--- config.mk ---
export PLATFORM = asap7
export DESIGN_NAME = mem_access_unit_flat
export DESIGN_NICKNAME = d
export VERILOG_FILES = /design/src/rtl/mem_ctl_pkg.sv /design/src/rtl/mem_access_unit_if.sv /design/src/rtl/mau_lane_align.sv /design/src/rtl/mem_access_unit.sv /design/src/flat_wrapper.sv
export SDC_FILE = /design/constraint.sdc
export NUM_CORES = 1
export LEC_CHECK = 0
export BUFFER_PORTS_ARGS = -buffer_cell BUFx2_ASAP7_75t_R
export CAP_MARGIN = 20
export CORE_ASPECT_RATIO = 2
export CORE_UTILIZATION = 52
export CORNER = BC
export DETAILED_ROUTE_END_ITERATION = 7
export GPL_TIMING_DRIVEN = 0
export MAX_ROUTING_LAYER = M5
export PLACE_DENSITY_LB_ADDON = 0.1
export SLEW_MARGIN = 10
export SYNTH_ARGS = -nofsm -noshare
export SYNTH_HDL_FRONTEND = slang
export SYNTH_SLANG_ARGS = --single-unit
--- constraint.sdc ---
# times in ps, capacitances in fF
create_clock -name Clk -period 460 [get_ports Clk]
set_input_delay 92 -clock Clk [delete_from_list [all_inputs] [get_ports Clk]]
set_output_delay 92 -clock Clk [all_outputs]
set_load 0.5 [all_outputs]
--- src/rtl/mem_ctl_pkg.sv ---
// Shared encodings for the data-memory path: load/store type codes, trap causes, access size and FSM states.
// Also holds small decode helpers used by the MEM stage.
package mem_ctl_pkg;

  localparam logic [2:0] LD_LW  = 3'b000;
  localparam logic [2:0] LD_LH  = 3'b001;
  localparam logic [2:0] LD_LB  = 3'b010;
  localparam logic [2:0] LD_LHU = 3'b100;
  localparam logic [2:0] LD_LBU = 3'b110;

  localparam logic [1:0] ST_SW = 2'b00;
  localparam logic [1:0] ST_SH = 2'b01;
  localparam logic [1:0] ST_SB = 2'b10;

  localparam logic [1:0] TRAP_NONE     = 2'b00;
  localparam logic [1:0] TRAP_MISALIGN = 2'b01;
  localparam logic [1:0] TRAP_TIMEOUT  = 2'b10;

  typedef enum logic [1:0] {SZ_B, SZ_H, SZ_W} size_t;
  typedef enum logic {IDLE = 1'b0, REQ = 1'b1} state_t;

  // Unlisted load codes decode by their size bits, so 011/111 are bytes and 101 a half.
  function automatic size_t ld_size(input logic [2:0] ldctr);
    case (ldctr)
      LD_LB, LD_LBU, 3'b011, 3'b111: return SZ_B;
      LD_LH, LD_LHU, 3'b101:         return SZ_H;
      LD_LW:                         return SZ_W;
      default:                       return SZ_W;
    endcase
  endfunction

  function automatic size_t st_size(input logic [1:0] stctr);
    case (stctr)
      ST_SB:   return SZ_B;
      ST_SH:   return SZ_H;
      ST_SW:   return SZ_W;
      default: return SZ_W;
    endcase
  endfunction

endpackage

--- src/rtl/mem_access_unit_if.sv ---
// Single-beat req/ack data-memory bus; the MEM stage is master, the data memory is slave.
interface mem_access_unit_if #(parameter int AW = 32);
  logic          mem_req;
  logic          mem_we;
  logic [AW-1:0] mem_addr;
  logic [3:0]    mem_be;
  logic [31:0]   mem_wdata;
  logic          mem_ack;
  logic [31:0]   mem_rdata;

  modport master (output mem_req, mem_we, mem_addr, mem_be, mem_wdata,
                  input  mem_ack, mem_rdata);
  modport slave  (input  mem_req, mem_we, mem_addr, mem_be, mem_wdata,
                  output mem_ack, mem_rdata);
endinterface

--- src/rtl/mau_lane_align.sv ---
// Combinational lane steering: store byte-enables/replicated write data, and load extract with sign/zero extend.
// No state, no latency, no backpressure.
module mau_lane_align
  import mem_ctl_pkg::*;
(
  input  size_t       st_sz,
  input  logic [1:0]  st_off,
  input  logic [31:0] st_data,
  output logic [3:0]  st_be,
  output logic [31:0] st_wdata,
  input  size_t       ld_sz,
  input  logic        ld_uns,
  input  logic [1:0]  ld_off,
  input  logic [31:0] rdata,
  output logic [31:0] ld_data
);

  logic [7:0]  ld_b;
  logic [15:0] ld_h;

  assign ld_b = rdata[{ld_off, 3'b000} +: 8];
  assign ld_h = ld_off[1] ? rdata[31:16] : rdata[15:0];

  always_comb begin
    st_be    = 4'b1111;
    st_wdata = st_data;
    case (st_sz)
      SZ_B: begin
        st_be    = 4'b0001 << st_off;
        st_wdata = {4{st_data[7:0]}};
      end
      SZ_H: begin
        st_be    = st_off[1] ? 4'b1100 : 4'b0011;
        st_wdata = {2{st_data[15:0]}};
      end
      default: ;
    endcase
  end

  always_comb begin
    ld_data = rdata;
    case (ld_sz)
      SZ_B:    ld_data = ld_uns ? {24'b0, ld_b} : {{24{ld_b[7]}}, ld_b};
      SZ_H:    ld_data = ld_uns ? {16'b0, ld_h} : {{16{ld_h[15]}}, ld_h};
      default: ;
    endcase
  end

endmodule

--- src/rtl/mem_access_unit.sv ---
// MEM-stage data-memory initiator: IDLE->REQ->IDLE, min 2 cycles per op, stalls the pipeline until ack or timeout.
// MAU_MISALIGN_TRAP_EN: misaligned H/W ops trap (cause 01) instead of being force-aligned.
module mem_access_unit
  import mem_ctl_pkg::*;
#(
  parameter int TIMEOUT = 255,
  parameter int AW      = 32
) (
  input  logic          Clk,
  input  logic          Rst,
  input  logic          ex_valid,
  input  logic          ex_is_load,
  input  logic          ex_is_store,
  input  logic [AW-1:0] ex_addr,
  input  logic [31:0]   ex_wdata,
  input  logic [2:0]    ex_ldctr,
  input  logic [1:0]    ex_stctr,
  input  logic [4:0]    ex_rd,
  input  logic [31:0]   ex_pc,
  output logic          stall,
  mem_access_unit_if.master mem,
  output logic          wb_valid,
  output logic [4:0]    wb_rd,
  output logic [31:0]   wb_data,
  output logic          trap,
  output logic [31:0]   trap_pc,
  output logic [1:0]    trap_cause
);

  localparam int TW = (TIMEOUT > 255) ? $clog2(TIMEOUT + 1) : 8;

  state_t        state;
  logic [TW-1:0] cnt;
  logic          ld_q;
  size_t         ld_sz_q;
  logic          ld_uns_q;
  logic [1:0]    ld_off_q;
  logic [4:0]    rd_q;
  logic [31:0]   pc_q;

  size_t       ex_sz;
  logic [1:0]  ex_off;
  logic        accept;
  logic        mis_trap;
  logic        block_acc;
  logic        timeout_hit;
  logic [3:0]  st_be;
  logic [31:0] st_wdata;
  logic [31:0] ld_data;

  assign ex_sz  = ex_is_load ? ld_size(ex_ldctr) : st_size(ex_stctr);
  assign ex_off = (ex_sz == SZ_W) ? 2'b00 :
                  (ex_sz == SZ_H) ? {ex_addr[1], 1'b0} : ex_addr[1:0];

`ifdef MAU_MISALIGN_TRAP_EN
  assign mis_trap  = ((ex_sz == SZ_H) && ex_addr[0]) || ((ex_sz == SZ_W) && (ex_addr[1:0] != 2'b00));
  // The faulting op is still held in EX/MEM during the trap pulse; don't re-accept it.
  assign block_acc = trap && (trap_cause == TRAP_MISALIGN);
`else
  assign mis_trap  = 1'b0;
  assign block_acc = 1'b0;
`endif

  assign accept      = (state == IDLE) && ex_valid && (ex_is_load || ex_is_store) && !block_acc;
  assign timeout_hit = (TIMEOUT != 0) && (state == REQ) && !mem.mem_ack && (cnt == TW'(TIMEOUT - 1));
  assign stall       = accept || ((state == REQ) && !mem.mem_ack && !timeout_hit);

  mau_lane_align u_align (
    .st_sz    (ex_sz),
    .st_off   (ex_off),
    .st_data  (ex_wdata),
    .st_be    (st_be),
    .st_wdata (st_wdata),
    .ld_sz    (ld_sz_q),
    .ld_uns   (ld_uns_q),
    .ld_off   (ld_off_q),
    .rdata    (mem.mem_rdata),
    .ld_data  (ld_data)
  );

  always_ff @(posedge Clk) begin
    if (Rst) begin
      state         <= IDLE;
      cnt           <= '0;
      mem.mem_req   <= 1'b0;
      mem.mem_we    <= 1'b0;
      mem.mem_addr  <= '0;
      mem.mem_be    <= 4'b0000;
      mem.mem_wdata <= '0;
      wb_valid      <= 1'b0;
      wb_rd         <= '0;
      wb_data       <= '0;
      trap          <= 1'b0;
      trap_pc       <= '0;
      trap_cause    <= TRAP_NONE;
      ld_q          <= 1'b0;
      ld_sz_q       <= SZ_W;
      ld_uns_q      <= 1'b0;
      ld_off_q      <= 2'b00;
      rd_q          <= '0;
      pc_q          <= '0;
    end else begin
      wb_valid <= 1'b0;
      trap     <= 1'b0;
      case (state)
        IDLE: begin
          if (accept) begin
            if (mis_trap) begin
              trap       <= 1'b1;
              trap_cause <= TRAP_MISALIGN;
              trap_pc    <= ex_pc;
            end else begin
              state         <= REQ;
              cnt           <= '0;
              mem.mem_req   <= 1'b1;
              mem.mem_we    <= !ex_is_load;
              mem.mem_addr  <= {ex_addr[AW-1:2], 2'b00};
              mem.mem_be    <= ex_is_load ? 4'b1111 : st_be;
              mem.mem_wdata <= ex_is_load ? 32'h0 : st_wdata;
              ld_q          <= ex_is_load;
              ld_sz_q       <= ex_sz;
              ld_uns_q      <= ex_ldctr[2];
              ld_off_q      <= ex_off;
              rd_q          <= ex_rd;
              pc_q          <= ex_pc;
            end
          end
        end
        REQ: begin
          if (mem.mem_ack) begin
            state       <= IDLE;
            mem.mem_req <= 1'b0;
            mem.mem_we  <= 1'b0;
            mem.mem_be  <= 4'b0000;
            if (ld_q) begin
              wb_valid <= 1'b1;
              wb_rd    <= rd_q;
              wb_data  <= ld_data;
            end
          end else if (timeout_hit) begin
            state       <= IDLE;
            mem.mem_req <= 1'b0;
            mem.mem_we  <= 1'b0;
            mem.mem_be  <= 4'b0000;
            trap        <= 1'b1;
            trap_cause  <= TRAP_TIMEOUT;
            trap_pc     <= pc_q;
          end else if (cnt != '1) begin
            cnt <= cnt + 1'b1;
          end
        end
      endcase
    end
  end

endmodule

--- src/flat_wrapper.sv ---
// flat-port wrapper written by rule: the top's interface ports become plain ports
module mem_access_unit_flat import mem_ctl_pkg::*;
#(
  parameter int TIMEOUT = 255,
  parameter int AW      = 32
)
  (Clk, Rst, ex_valid, ex_is_load, ex_is_store, ex_addr, ex_wdata, ex_ldctr, ex_stctr, ex_rd, ex_pc, stall, wb_valid, wb_rd, wb_data, trap, trap_pc, trap_cause, mem_mem_req, mem_mem_we, mem_mem_addr, mem_mem_be, mem_mem_wdata, mem_mem_ack, mem_mem_rdata);
  mem_access_unit_if #(.AW(AW)) mem_i ();
  input  logic Clk;
  input  logic Rst;
  input  logic ex_valid;
  input  logic ex_is_load;
  input  logic ex_is_store;
  input  logic [AW-1:0] ex_addr;
  input  logic [31:0] ex_wdata;
  input  logic [2:0] ex_ldctr;
  input  logic [1:0] ex_stctr;
  input  logic [4:0] ex_rd;
  input  logic [31:0] ex_pc;
  output logic stall;
  output logic wb_valid;
  output logic [4:0] wb_rd;
  output logic [31:0] wb_data;
  output logic trap;
  output logic [31:0] trap_pc;
  output logic [1:0] trap_cause;
  output wire logic [$bits(mem_i.mem_req)-1:0] mem_mem_req;
  output wire logic [$bits(mem_i.mem_we)-1:0] mem_mem_we;
  output wire logic [$bits(mem_i.mem_addr)-1:0] mem_mem_addr;
  output wire logic [$bits(mem_i.mem_be)-1:0] mem_mem_be;
  output wire logic [$bits(mem_i.mem_wdata)-1:0] mem_mem_wdata;
  input wire logic [$bits(mem_i.mem_ack)-1:0] mem_mem_ack;
  input wire logic [$bits(mem_i.mem_rdata)-1:0] mem_mem_rdata;
  assign mem_mem_req = mem_i.mem_req;
  assign mem_mem_we = mem_i.mem_we;
  assign mem_mem_addr = mem_i.mem_addr;
  assign mem_mem_be = mem_i.mem_be;
  assign mem_mem_wdata = mem_i.mem_wdata;
  assign mem_i.mem_ack = mem_mem_ack;
  assign mem_i.mem_rdata = mem_mem_rdata;
  mem_access_unit #(.TIMEOUT(TIMEOUT), .AW(AW)) u_core (.Clk(Clk), .Rst(Rst), .ex_valid(ex_valid), .ex_is_load(ex_is_load), .ex_is_store(ex_is_store), .ex_addr(ex_addr), .ex_wdata(ex_wdata), .ex_ldctr(ex_ldctr), .ex_stctr(ex_stctr), .ex_rd(ex_rd), .ex_pc(ex_pc), .stall(stall), .mem(mem_i), .wb_valid(wb_valid), .wb_rd(wb_rd), .wb_data(wb_data), .trap(trap), .trap_pc(trap_pc), .trap_cause(trap_cause));
endmodule
Word level (Yosys, flattened, before mapping):

Memories as Yosys holds them, arrays and structs flattened.
Index checks and enable logic that the tools add are counted.

* memories: 1
* input port bits: 144
* flip-flop bits (word level): 193
* logic and storage cells: 98
* bits in read-only memories: 16

Memory list
* (no name shown): words 8, bits a word 2, read ports 1, clocked after memory_dff 0, write ports 0, RTL line mem_ctl_pkg.sv:24 `case (ldctr)`

* eq/ne operators: 13
* reduce and logical (&&, ||, !) cells: 18
* multiplexer cells: 42
* bitwise operators: 2
* shift operators: 2
* add/sub/neg operators: 1

Operator list (number)
* $mux 32: 6
* $pmux 32 s2: 2
* $mux 8: 4
* $shiftx 32x6->8: 1
* $mux 4: 5
* $mux 16: 1
* $pmux 4 s2: 2
* $pmux 8 s2: 1
* $mux 1: 11
* $mux 2: 5
* $ne 2x2->1 const B: 5
* $add 8x1->8 const B: 1
* $eq 8x8->1 const B: 1
* $ne 8x8->1 const B: 1
* $pmux 1 s2: 4
* $eq 2x1->1 const B: 3
* $reduce_and 3->1: 2
* $logic_and 1x1->1: 5
* $eq 2x2->1 const B: 2
* $logic_not 2->1: 2
* $pmux 2 s2: 1
* $reduce_and 2->1: 2
* $reduce_and 4->1: 1
* $shl 1x2->4 const A: 1
* other kinds (5): 9

Logic depth before layout (Yosys ltp):

Gate-level depths: netlist of run 1.

* word-level depth: 11
* mapped depth: 8
* mapped depth without buffers: 5

Modules after synthesis:

Synthesis of run 1 repeated with hierarchy kept, for this count alone.

* cells, all modules: 1015
* area total of the unflattened synthesis: 127.488 um^2

By module, submodules not included
* mem_access_unit: sequential area each 55.987 um^2, times used 1, cells an instance 814, area an instance 108.767 um^2
* mau_lane_align: sequential area each 0.000 um^2, times used 1, cells an instance 201, area an instance 18.721 um^2

Worst setup path before layout of run 1:

No wires, ideal clock.

* path type: in2out
* start: in ex_valid
* end: out stall
* arrival time: 183.9 ps
* setup slack: 184.1 ps
* cell stages on the path: 4
* required time: 368.0 ps
* path through: OA211x2 BUFx2 BUFx3 AO21x1

* cells in the longest elaborated chain, start to end: 3

Ends and longest elaborated chain
* from (decl): RTL line flat_wrapper.sv:11 `input logic ex_valid;`
* $logic_and 1x1->1 (2 in a row): RTL line mem_access_unit.sv:64 `assign accept = (state == IDLE) && ex_valid && (ex_is_load || ex_is_store) && !block_acc;`
* $logic_or 1x1->1: RTL line mem_access_unit.sv:66 `assign stall = accept || ((state == REQ) && !mem.mem_ack && !timeout_hit);`
* to (decl): RTL line flat_wrapper.sv:20 `output logic stall;`

No other way between the ends.

Worst setup path after layout of run 1:

* start: reg u_core.state
* end: out stall

* cells in the longest elaborated chain, start to end: 5
* elaborated cells between the ends (all ways): 8
* those cells by class: bitwise (1); reduce/logical (7)

Ends and longest elaborated chain
* from (decl): RTL line mem_access_unit.sv:32 `state_t state;`
* from (signal assigned): RTL line mem_access_unit.sv:83 `state <= IDLE;`
* from (signal assigned): RTL line mem_access_unit.sv:113 `state <= REQ;`
* from (signal assigned): RTL line mem_access_unit.sv:131 `state <= IDLE;`
* $logic_and 1x1->1: RTL line mem_access_unit.sv:65, mem_access_unit.sv:66
* $logic_and 1x1->1: RTL line mem_access_unit.sv:65 `assign timeout_hit = (TIMEOUT != 0) && (state == REQ) && !mem.mem_ack && (cnt == TW'(TIMEOUT - 1));`
* $logic_not 1->1: RTL line mem_access_unit.sv:66
* $logic_and 1x1->1: RTL line mem_access_unit.sv:66
* $logic_or 1x1->1 *: RTL line mem_access_unit.sv:66

Mark *: on every way between the ends. The rest lies on a longest branch, timed or not.

==> impl_results.md, run 1 <==
- R2R depth: 7
- Final hold vios: 0
- Reg2reg end: u_core.trap_pc[4]
- Mean Syn Cell Area: 0.129 um^2
- Final WS setup: 122 ps
- Final hold slack: 41.2 ps
- Min cycle time layout: 338 ps
- Synth top area share: 0.453
- Synth area leaders: DFFHQNx1, OA211x2, INVx1, OA21x2, OR2x2
- Peak supply drop: 9280 uV
- Die area: 307 um^2
- CP Cell Sequence: BUFx3, OA211x2, BUFx2, BUFx3, AO21x1, BUFx2
- DR pass1 iterations: 3
- Total number of vias: 9390
- Clk slew on worst S/H paths: 11 ps
- Vias in the first global route: 9066
- Final setup TNS: 0 ps
- Crit path max-delay cell type: OA211x2
- Critical path data required time: 368 ps
- GP Congestion: 0.595
- Core Area: 234 um^2
- Switching fraction of total power: 0.241
- Clk_skew: 6.97 ps
- Synth Instances: 954
- Die Y: 23.8 um
- Filler cell count: 1316
- Slew Limit Fails: 0
- Result of the run: finished, final reports clean
- Buffers & Inverters on Critical Path: 4
- Leading area contributor after synthesis: DFFHQNx1
- Setup crit end kind: output pin
- Unrepaired setup endpoints after global routing: false
- Total grt overflow: 0
- Synth Flop Type: DFFHQNx1
- Resized Gates After CTS: 0
- YS warnings: 1
- Final core utilization: 0.668
- Post-synth ARST share: 0
- DP Area: 149 um^2
- Clock Path Buffers: 2
- Largest net degree at the start of global routing: 17
- Post-CTS Repair Setup Buffers: 0
- Post-layout power: 1.60 mW
- Pwr dens: 10200 nW/um^2
- Num rows: 80
- Max-slew headroom: 0.825
- Crit-path max cell delay: 37 ps
- Tightest Hold Check Type: reg -> reg
- Internal: 1.21 mW
- Clock sinks: 192
- Reg2reg setup slack: 239 ps
- Routed len/inst: 2.15 um
- Dpl hpwl: 2460 um
- Register area share after synthesis: 0.453
- Combinational fraction of design power: 0.140
- IO Pins: 288
- Fin nets: 1403
- #FFs+latches synth: 192
- Largest delay share family, worst path: buffers and inverters
- DRT iter0 DRCs: 136
- Crit path DAT: 246 ps
- Placed insts: 1400
- Initial Util: 0.527
- Reg power frac: 0.428
- P_sw: 385 uW
- Die X: 12.9 um
- Non-Filler Instances: 1432
- Setup crit start: u_core.state
- CTS tree: built
- Remaining routing DRC violations: 0
- Final wirelength: 3080 um
- Number of I/O port buffers: 284
- Period utilization: 0.735
- Clock Latency Late Sink: 63 ps
- CTS buffer count: 17
- Actual slew at the worst max-slew pin: 56.1 ps
- Layout area overhead: 26.7%
- Synth cell types: 31
- Final instance area: 157 um^2
- Max Freq: 2960 MHz
- Post-route ant nets: 0
- Syn Std Cell Area: 124 um^2
- Mean number of vias per cell: 6.56
- Cts hold-fix bufs: 0
- Critical Path Sink: stall
- Global Route Usage Sum: 0.159
- # Max-Cap Violations: 0
- Share of layout cells above drive strength 1: 0.528
- Ant. Diodes: 0
- Setup-failing EPs final: 0
- CTS Root Cell: BUFx8
- Place WS: 136 ps
- H-tree Lvls: 4
- Crit Path Class: reg -> out
- First-pass GRT wire length: 4710 um
- CP startpoint kind: register
- Clock share of power: 0.432
- Reg2reg start: u_core.cnt[4]
- CP Depth: 6
- Critical path peak fanout: 10
- Leakage Power: 104 nW
cell usage in the layout (no fill, tap or decap), types with 10 or more instances in the layout:
cell type and n:
INVx1 189, OAI21x1 10, NAND2x1 49, OR2x2 66, NOR2x1 13, OR3x1 11
AND2x2 26, AO21x1 47, OA211x2 120, BUFx16f 16, DFFHQNx1 192, AO32x1 17
OA21x2 68, BUFx2 344, AO221x1 24, AND3x1 11
layout make-up:
| class | instances | area [um^2] | share of cell area |
|---|---|---|---|
| timing repair buffer | 284 | 20.7 | 0.132 |
| buffer | 71 | 6.01 | 0.0384 |
| sequential | 192 | 56.0 | 0.358 |
| clock buffer | 23 | 6.56 | 0.0419 |
| tie | 3 | 0.131 | 0.000838 |
| tap | 160 | 4.67 | 0.0298 |
| inverter | 189 | 8.27 | 0.0528 |
| multi-input combinational | 501 | 53.2 | 0.340 |
| clock inverter | 9 | 1.01 | 0.00643 |
worst register-to-register path: cells and delay by family (launching register included):
kind | cells | stage delay (ps)
AO/OA/AOI/OAI | 1 | 20
flip-flops | 1 | 51
AND/OR/NAND/NOR | 4 | 104
buffers and inverters | 2 | 35
logic make-up after synthesis:
group	after synthesis	synth area share
other	1	0.000354
AO/OA/AOI/OAI	316	0.296
XOR/XNOR	2	0.00260
buffers and inverters	260	0.116
AND/OR/NAND/NOR	183	0.132
flip-flops	192	0.453
power groups by stage:
stage	clock network (mW)	logic [mW]	registers, mW
after CTS	0.695	0.224	0.684
final	0.690	0.223	0.684
after global routing	0.714	0.234	0.684
after global placement	0	0.222	0.702
after floorplan	0	0.152	0.701
after detailed placement	0	0.223	0.702
cell usage after synthesis, drive strengths merged, types with 7 or more instances:
library cell and count:
OAI21 10, OR3 12, AOI221 7, BUF 71, INV 189, OR2 66
AND3 11, AO21 47, NAND2 49, NOR2 13, AO32 17, AND2 26
OA211 120, DFFHQN 192, AO221 24, AOI22 8, OA21 68
routing by layer:
layer	part of all wire	wire length (um)	global-route usage
M4	0.11	328	0.0541
M7	0	0	-
M2	0.33	1020	0.232
M3	0.51	1580	0.266
M5	0.050	153	0.0438
M6	0	0	-
registers in the layout, indices dropped and copies added, names as in the netlist:
signal,flops
u_core.pc_q,32
u_core.wb_rd,5
u_core.ld_off_q,2
u_core.ld_q,1
u_core.trap,1
u_core.state,1
u_core.ld_sz_q,2
u_core.mem.mem_we,1
u_core.cnt,8
u_core.trap_pc,32
u_core.mem.mem_req,1
u_core.rd_q,5
u_core.wb_valid,1
u_core.mem.mem_addr,30
u_core.wb_data,32
u_core.ld_uns_q,1
u_core.trap_cause,1
u_core.mem.mem_be,4
u_core.mem.mem_wdata,32
worst min path at each step:
stage,startpoint,endpoint,depth (start not counted)
2_1_floorplan,u_core.cnt[7],u_core.cnt[7],1
3_3_place_gp,u_core.cnt[7],u_core.cnt[7],1
3_5_place_dp,u_core.cnt[7],u_core.cnt[7],1
4_1_cts,u_core.cnt[7],u_core.cnt[7],1
5_1_grt,u_core.cnt[7],u_core.cnt[7],1
6_report,u_core.cnt[7],u_core.cnt[7],1
(Power assumes the default switching activity.)
==> run 2, diff against run 1 <==
- ABC_AREA: not set -> 1
- CORE_UTILIZATION: 52 -> 48
- clock period: 460 -> 310 ps (I/O delays scaled with it)
==> impl_results.md, run 2 <==
- Clk slew on worst S/H paths: 14 ps
- Leading area contributor after synthesis: DFFHQNx1
- Mean number of vias per cell: 6.37
- Total number of vias: 9545
- Post-synth ARST share: 0
- Layout area overhead: 26.4%
- Final setup TNS: 0 ps
- Synth area leaders: DFFHQNx1, AOI21x1, OAI21x1, INVx1, AO22x1
- Num rows: 86
- Fin nets: 1458
- CP Cell Sequence: BUFx6f, INVx4, NOR2x2, INVx1, NAND2x1, BUFx2
- Routed len/inst: 2.03 um
- Slew Limit Fails: 0
- Dpl hpwl: 2460 um
- Synth Instances: 1012
- # Max-Cap Violations: 0
- Most common cell in the netlist: INVx1
- Synth cell types: 33
- CP Depth: 6
- Max Freq: 3580 MHz
- Final hold vios: 0
- Largest delay share family, worst path: buffers and inverters
- Crit path DAT: 217 ps
- Post-route ant nets: 0
- Critical path peak fanout: 8
- Synth Flop Type: DFFHQNx1
- CTS tree: built
- Resized Gates After CTS: 0
- Reg2reg end: u_core.trap_pc[6]
- Actual slew at the worst max-slew pin: 84.2 ps
- Post-CTS Repair Setup Buffers: 0
- Setup crit start: u_core.state
- Most common cell after layout, fill and taps aside: BUFx2
- DRT iter0 DRCs: 131
- Die area: 346 um^2
- Min cycle time layout: 279 ps
- Die X: 13.7 um
- Unrepaired setup endpoints after global routing: false
- Post-layout power: 2.45 mW
- Max-slew headroom: 0.737
- Reg2reg start: u_core.cnt[0]
- First-pass GRT wire length: 4710 um
- Synth top area share: 0.428
- Remaining routing DRC violations: 0
- H-tree Lvls: 4
- Period utilization: 0.900
- Peak supply drop: 7670 uV
- Total grt overflow: 0
- Reg power frac: 0.409
- Setup-failing EPs final: 0
- Share of layout cells above drive strength 1: 0.328
- Crit Path Class: reg -> out
- Mean Syn Cell Area: 0.129 um^2
- R2R depth: 7
- Internal: 1.83 mW
- Syn Std Cell Area: 131 um^2
- Final WS setup: 31.0 ps
- CTS Root Cell: BUFx8
- IO Pins: 288
- Final wirelength: 3040 um
- Core Area: 270 um^2
- Initial Util: 0.485
- Reg2reg setup slack: 99 ps
- GP Congestion: 0.612
- Critical Path Sink: stall
- Place WS: 71.7 ps
- Clock Path Buffers: 2
- Filler cell count: 1501
- YS warnings: 1
- WHS Path Cells: 2
- Buffers & Inverters on Critical Path: 4
- Switching fraction of total power: 0.250
- Pwr dens: 14800 nW/um^2
- Final core utilization: 0.613
- Crit-path max cell delay: 39 ps
- Top cells by count, synth: INVx1, DFFHQNx1, AOI21x1
- Setup crit end kind: output pin
- Result of the run: finished, final reports clean
- Global Route Usage Sum: 0.142
- P_sw: 611 uW
- Vias in the first global route: 9285
- Cts hold-fix bufs: 0
- CP startpoint kind: register
- Clock share of power: 0.463
- Most frequent cells in the layout: BUFx2, INVx1, DFFHQNx1
- Crit path max-delay cell type: DFFHQNx1
- #FFs+latches synth: 192
- Tightest Hold Check Type: in -> reg
- Clock sinks: 192
- DR pass1 iterations: 4
- Critical path data required time: 248 ps
- Leakage Power: 96.9 nW
- Clk_skew: 9.62 ps
- Clock Latency Late Sink: 65 ps
- Combinational fraction of design power: 0.127
- Register area share after synthesis: 0.428
- Largest net degree at the start of global routing: 18
- Number of I/O port buffers: 281
- CTS buffer count: 17
- Die Y: 25.3 um
- Ant. Diodes: 0
[run 2: stage by stage]
| step | cells | instance area, um^2 | hold WS, ps |
|---|---|---|---|
| final | 1499 | 165 | 9.54 |
| after global routing | 1499 | 165 | 7.17 |
| after CTS | 1499 | 165 | 9.45 |
| after detailed placement | 1467 | 156 | 35.9 |
| after global placement | 1467 | 156 | 35.8 |
| after floorplan | 1014 | 131 | 35.0 |
[run 2: metal layers]
layer  wire length, um  part of all wire  track usage  vias up
M7                   0                 0            -        -
M6                   0                 0            -        0
M5                 176             0.058       0.0448        0
M4                 347              0.11       0.0501      166
M3                1370              0.45        0.200      589
M2                1150              0.38        0.243     4926
M1                   -                 -            -     3864
[run 2: how the worst min path moves through the flow]
stage	startpoint	endpoint	slack [ps]
after global placement	u_core.mem.mem_wdata[19]	u_core.mem.mem_wdata[19]	36
after detailed placement	u_core.mem.mem_wdata[20]	u_core.mem.mem_wdata[20]	36
after CTS	ex_addr[7]	u_core.mem.mem_addr[7]	9
final	ex_addr[25]	u_core.mem.mem_addr[25]	10
after floorplan	u_core.mem.mem_wdata[16]	u_core.mem.mem_wdata[16]	35
after global routing	ex_addr[7]	u_core.mem.mem_addr[7]	7
[run 2: cell families after synthesis]
family,share of synthesized area
buffers and inverters,0.121
AND/OR/NAND/NOR,0.107
flip-flops,0.428
AO/OA/AOI/OAI,0.340
XOR/XNOR,0.00368
other,0.000335
[run 2: power groups by stage]
| stage | Sequential [mW] | Combinational, mW | Clock [mW] |
|---|---|---|---|
| 6_report | 1.00 | 0.312 | 1.13 |
| 5_1_grt | 1.00 | 0.327 | 1.17 |
| 2_1_floorplan | 1.03 | 0.213 | 0 |
| 4_1_cts | 1.00 | 0.313 | 1.14 |
| 3_3_place_gp | 1.03 | 0.310 | 0 |
| 3_5_place_dp | 1.03 | 0.312 | 0 |
[run 2: layout make-up]
type                    instances  area, um^2  share of cell area
multi-input cells             530        58.9               0.357
clock buffers                  24        7.44              0.0450
well taps                     172        5.02              0.0304
tie cells                       3       0.131            0.000794
clock inverters                 8        1.43             0.00865
flip-flops and latches        192        56.0               0.339
plain buffers                  63        5.69              0.0344
repair buffers                281        20.5               0.124
inverters                     226        10.1              0.0611
[run 2: worst register-to-register path: cells and delay by family (launching register included)]
| kind | cells | stage delay [ps] |
|---|---|---|
| flops | 1 | 48 |
| simple gates | 3 | 52 |
| buf+inv | 3 | 79 |
| compound gates | 1 | 15 |
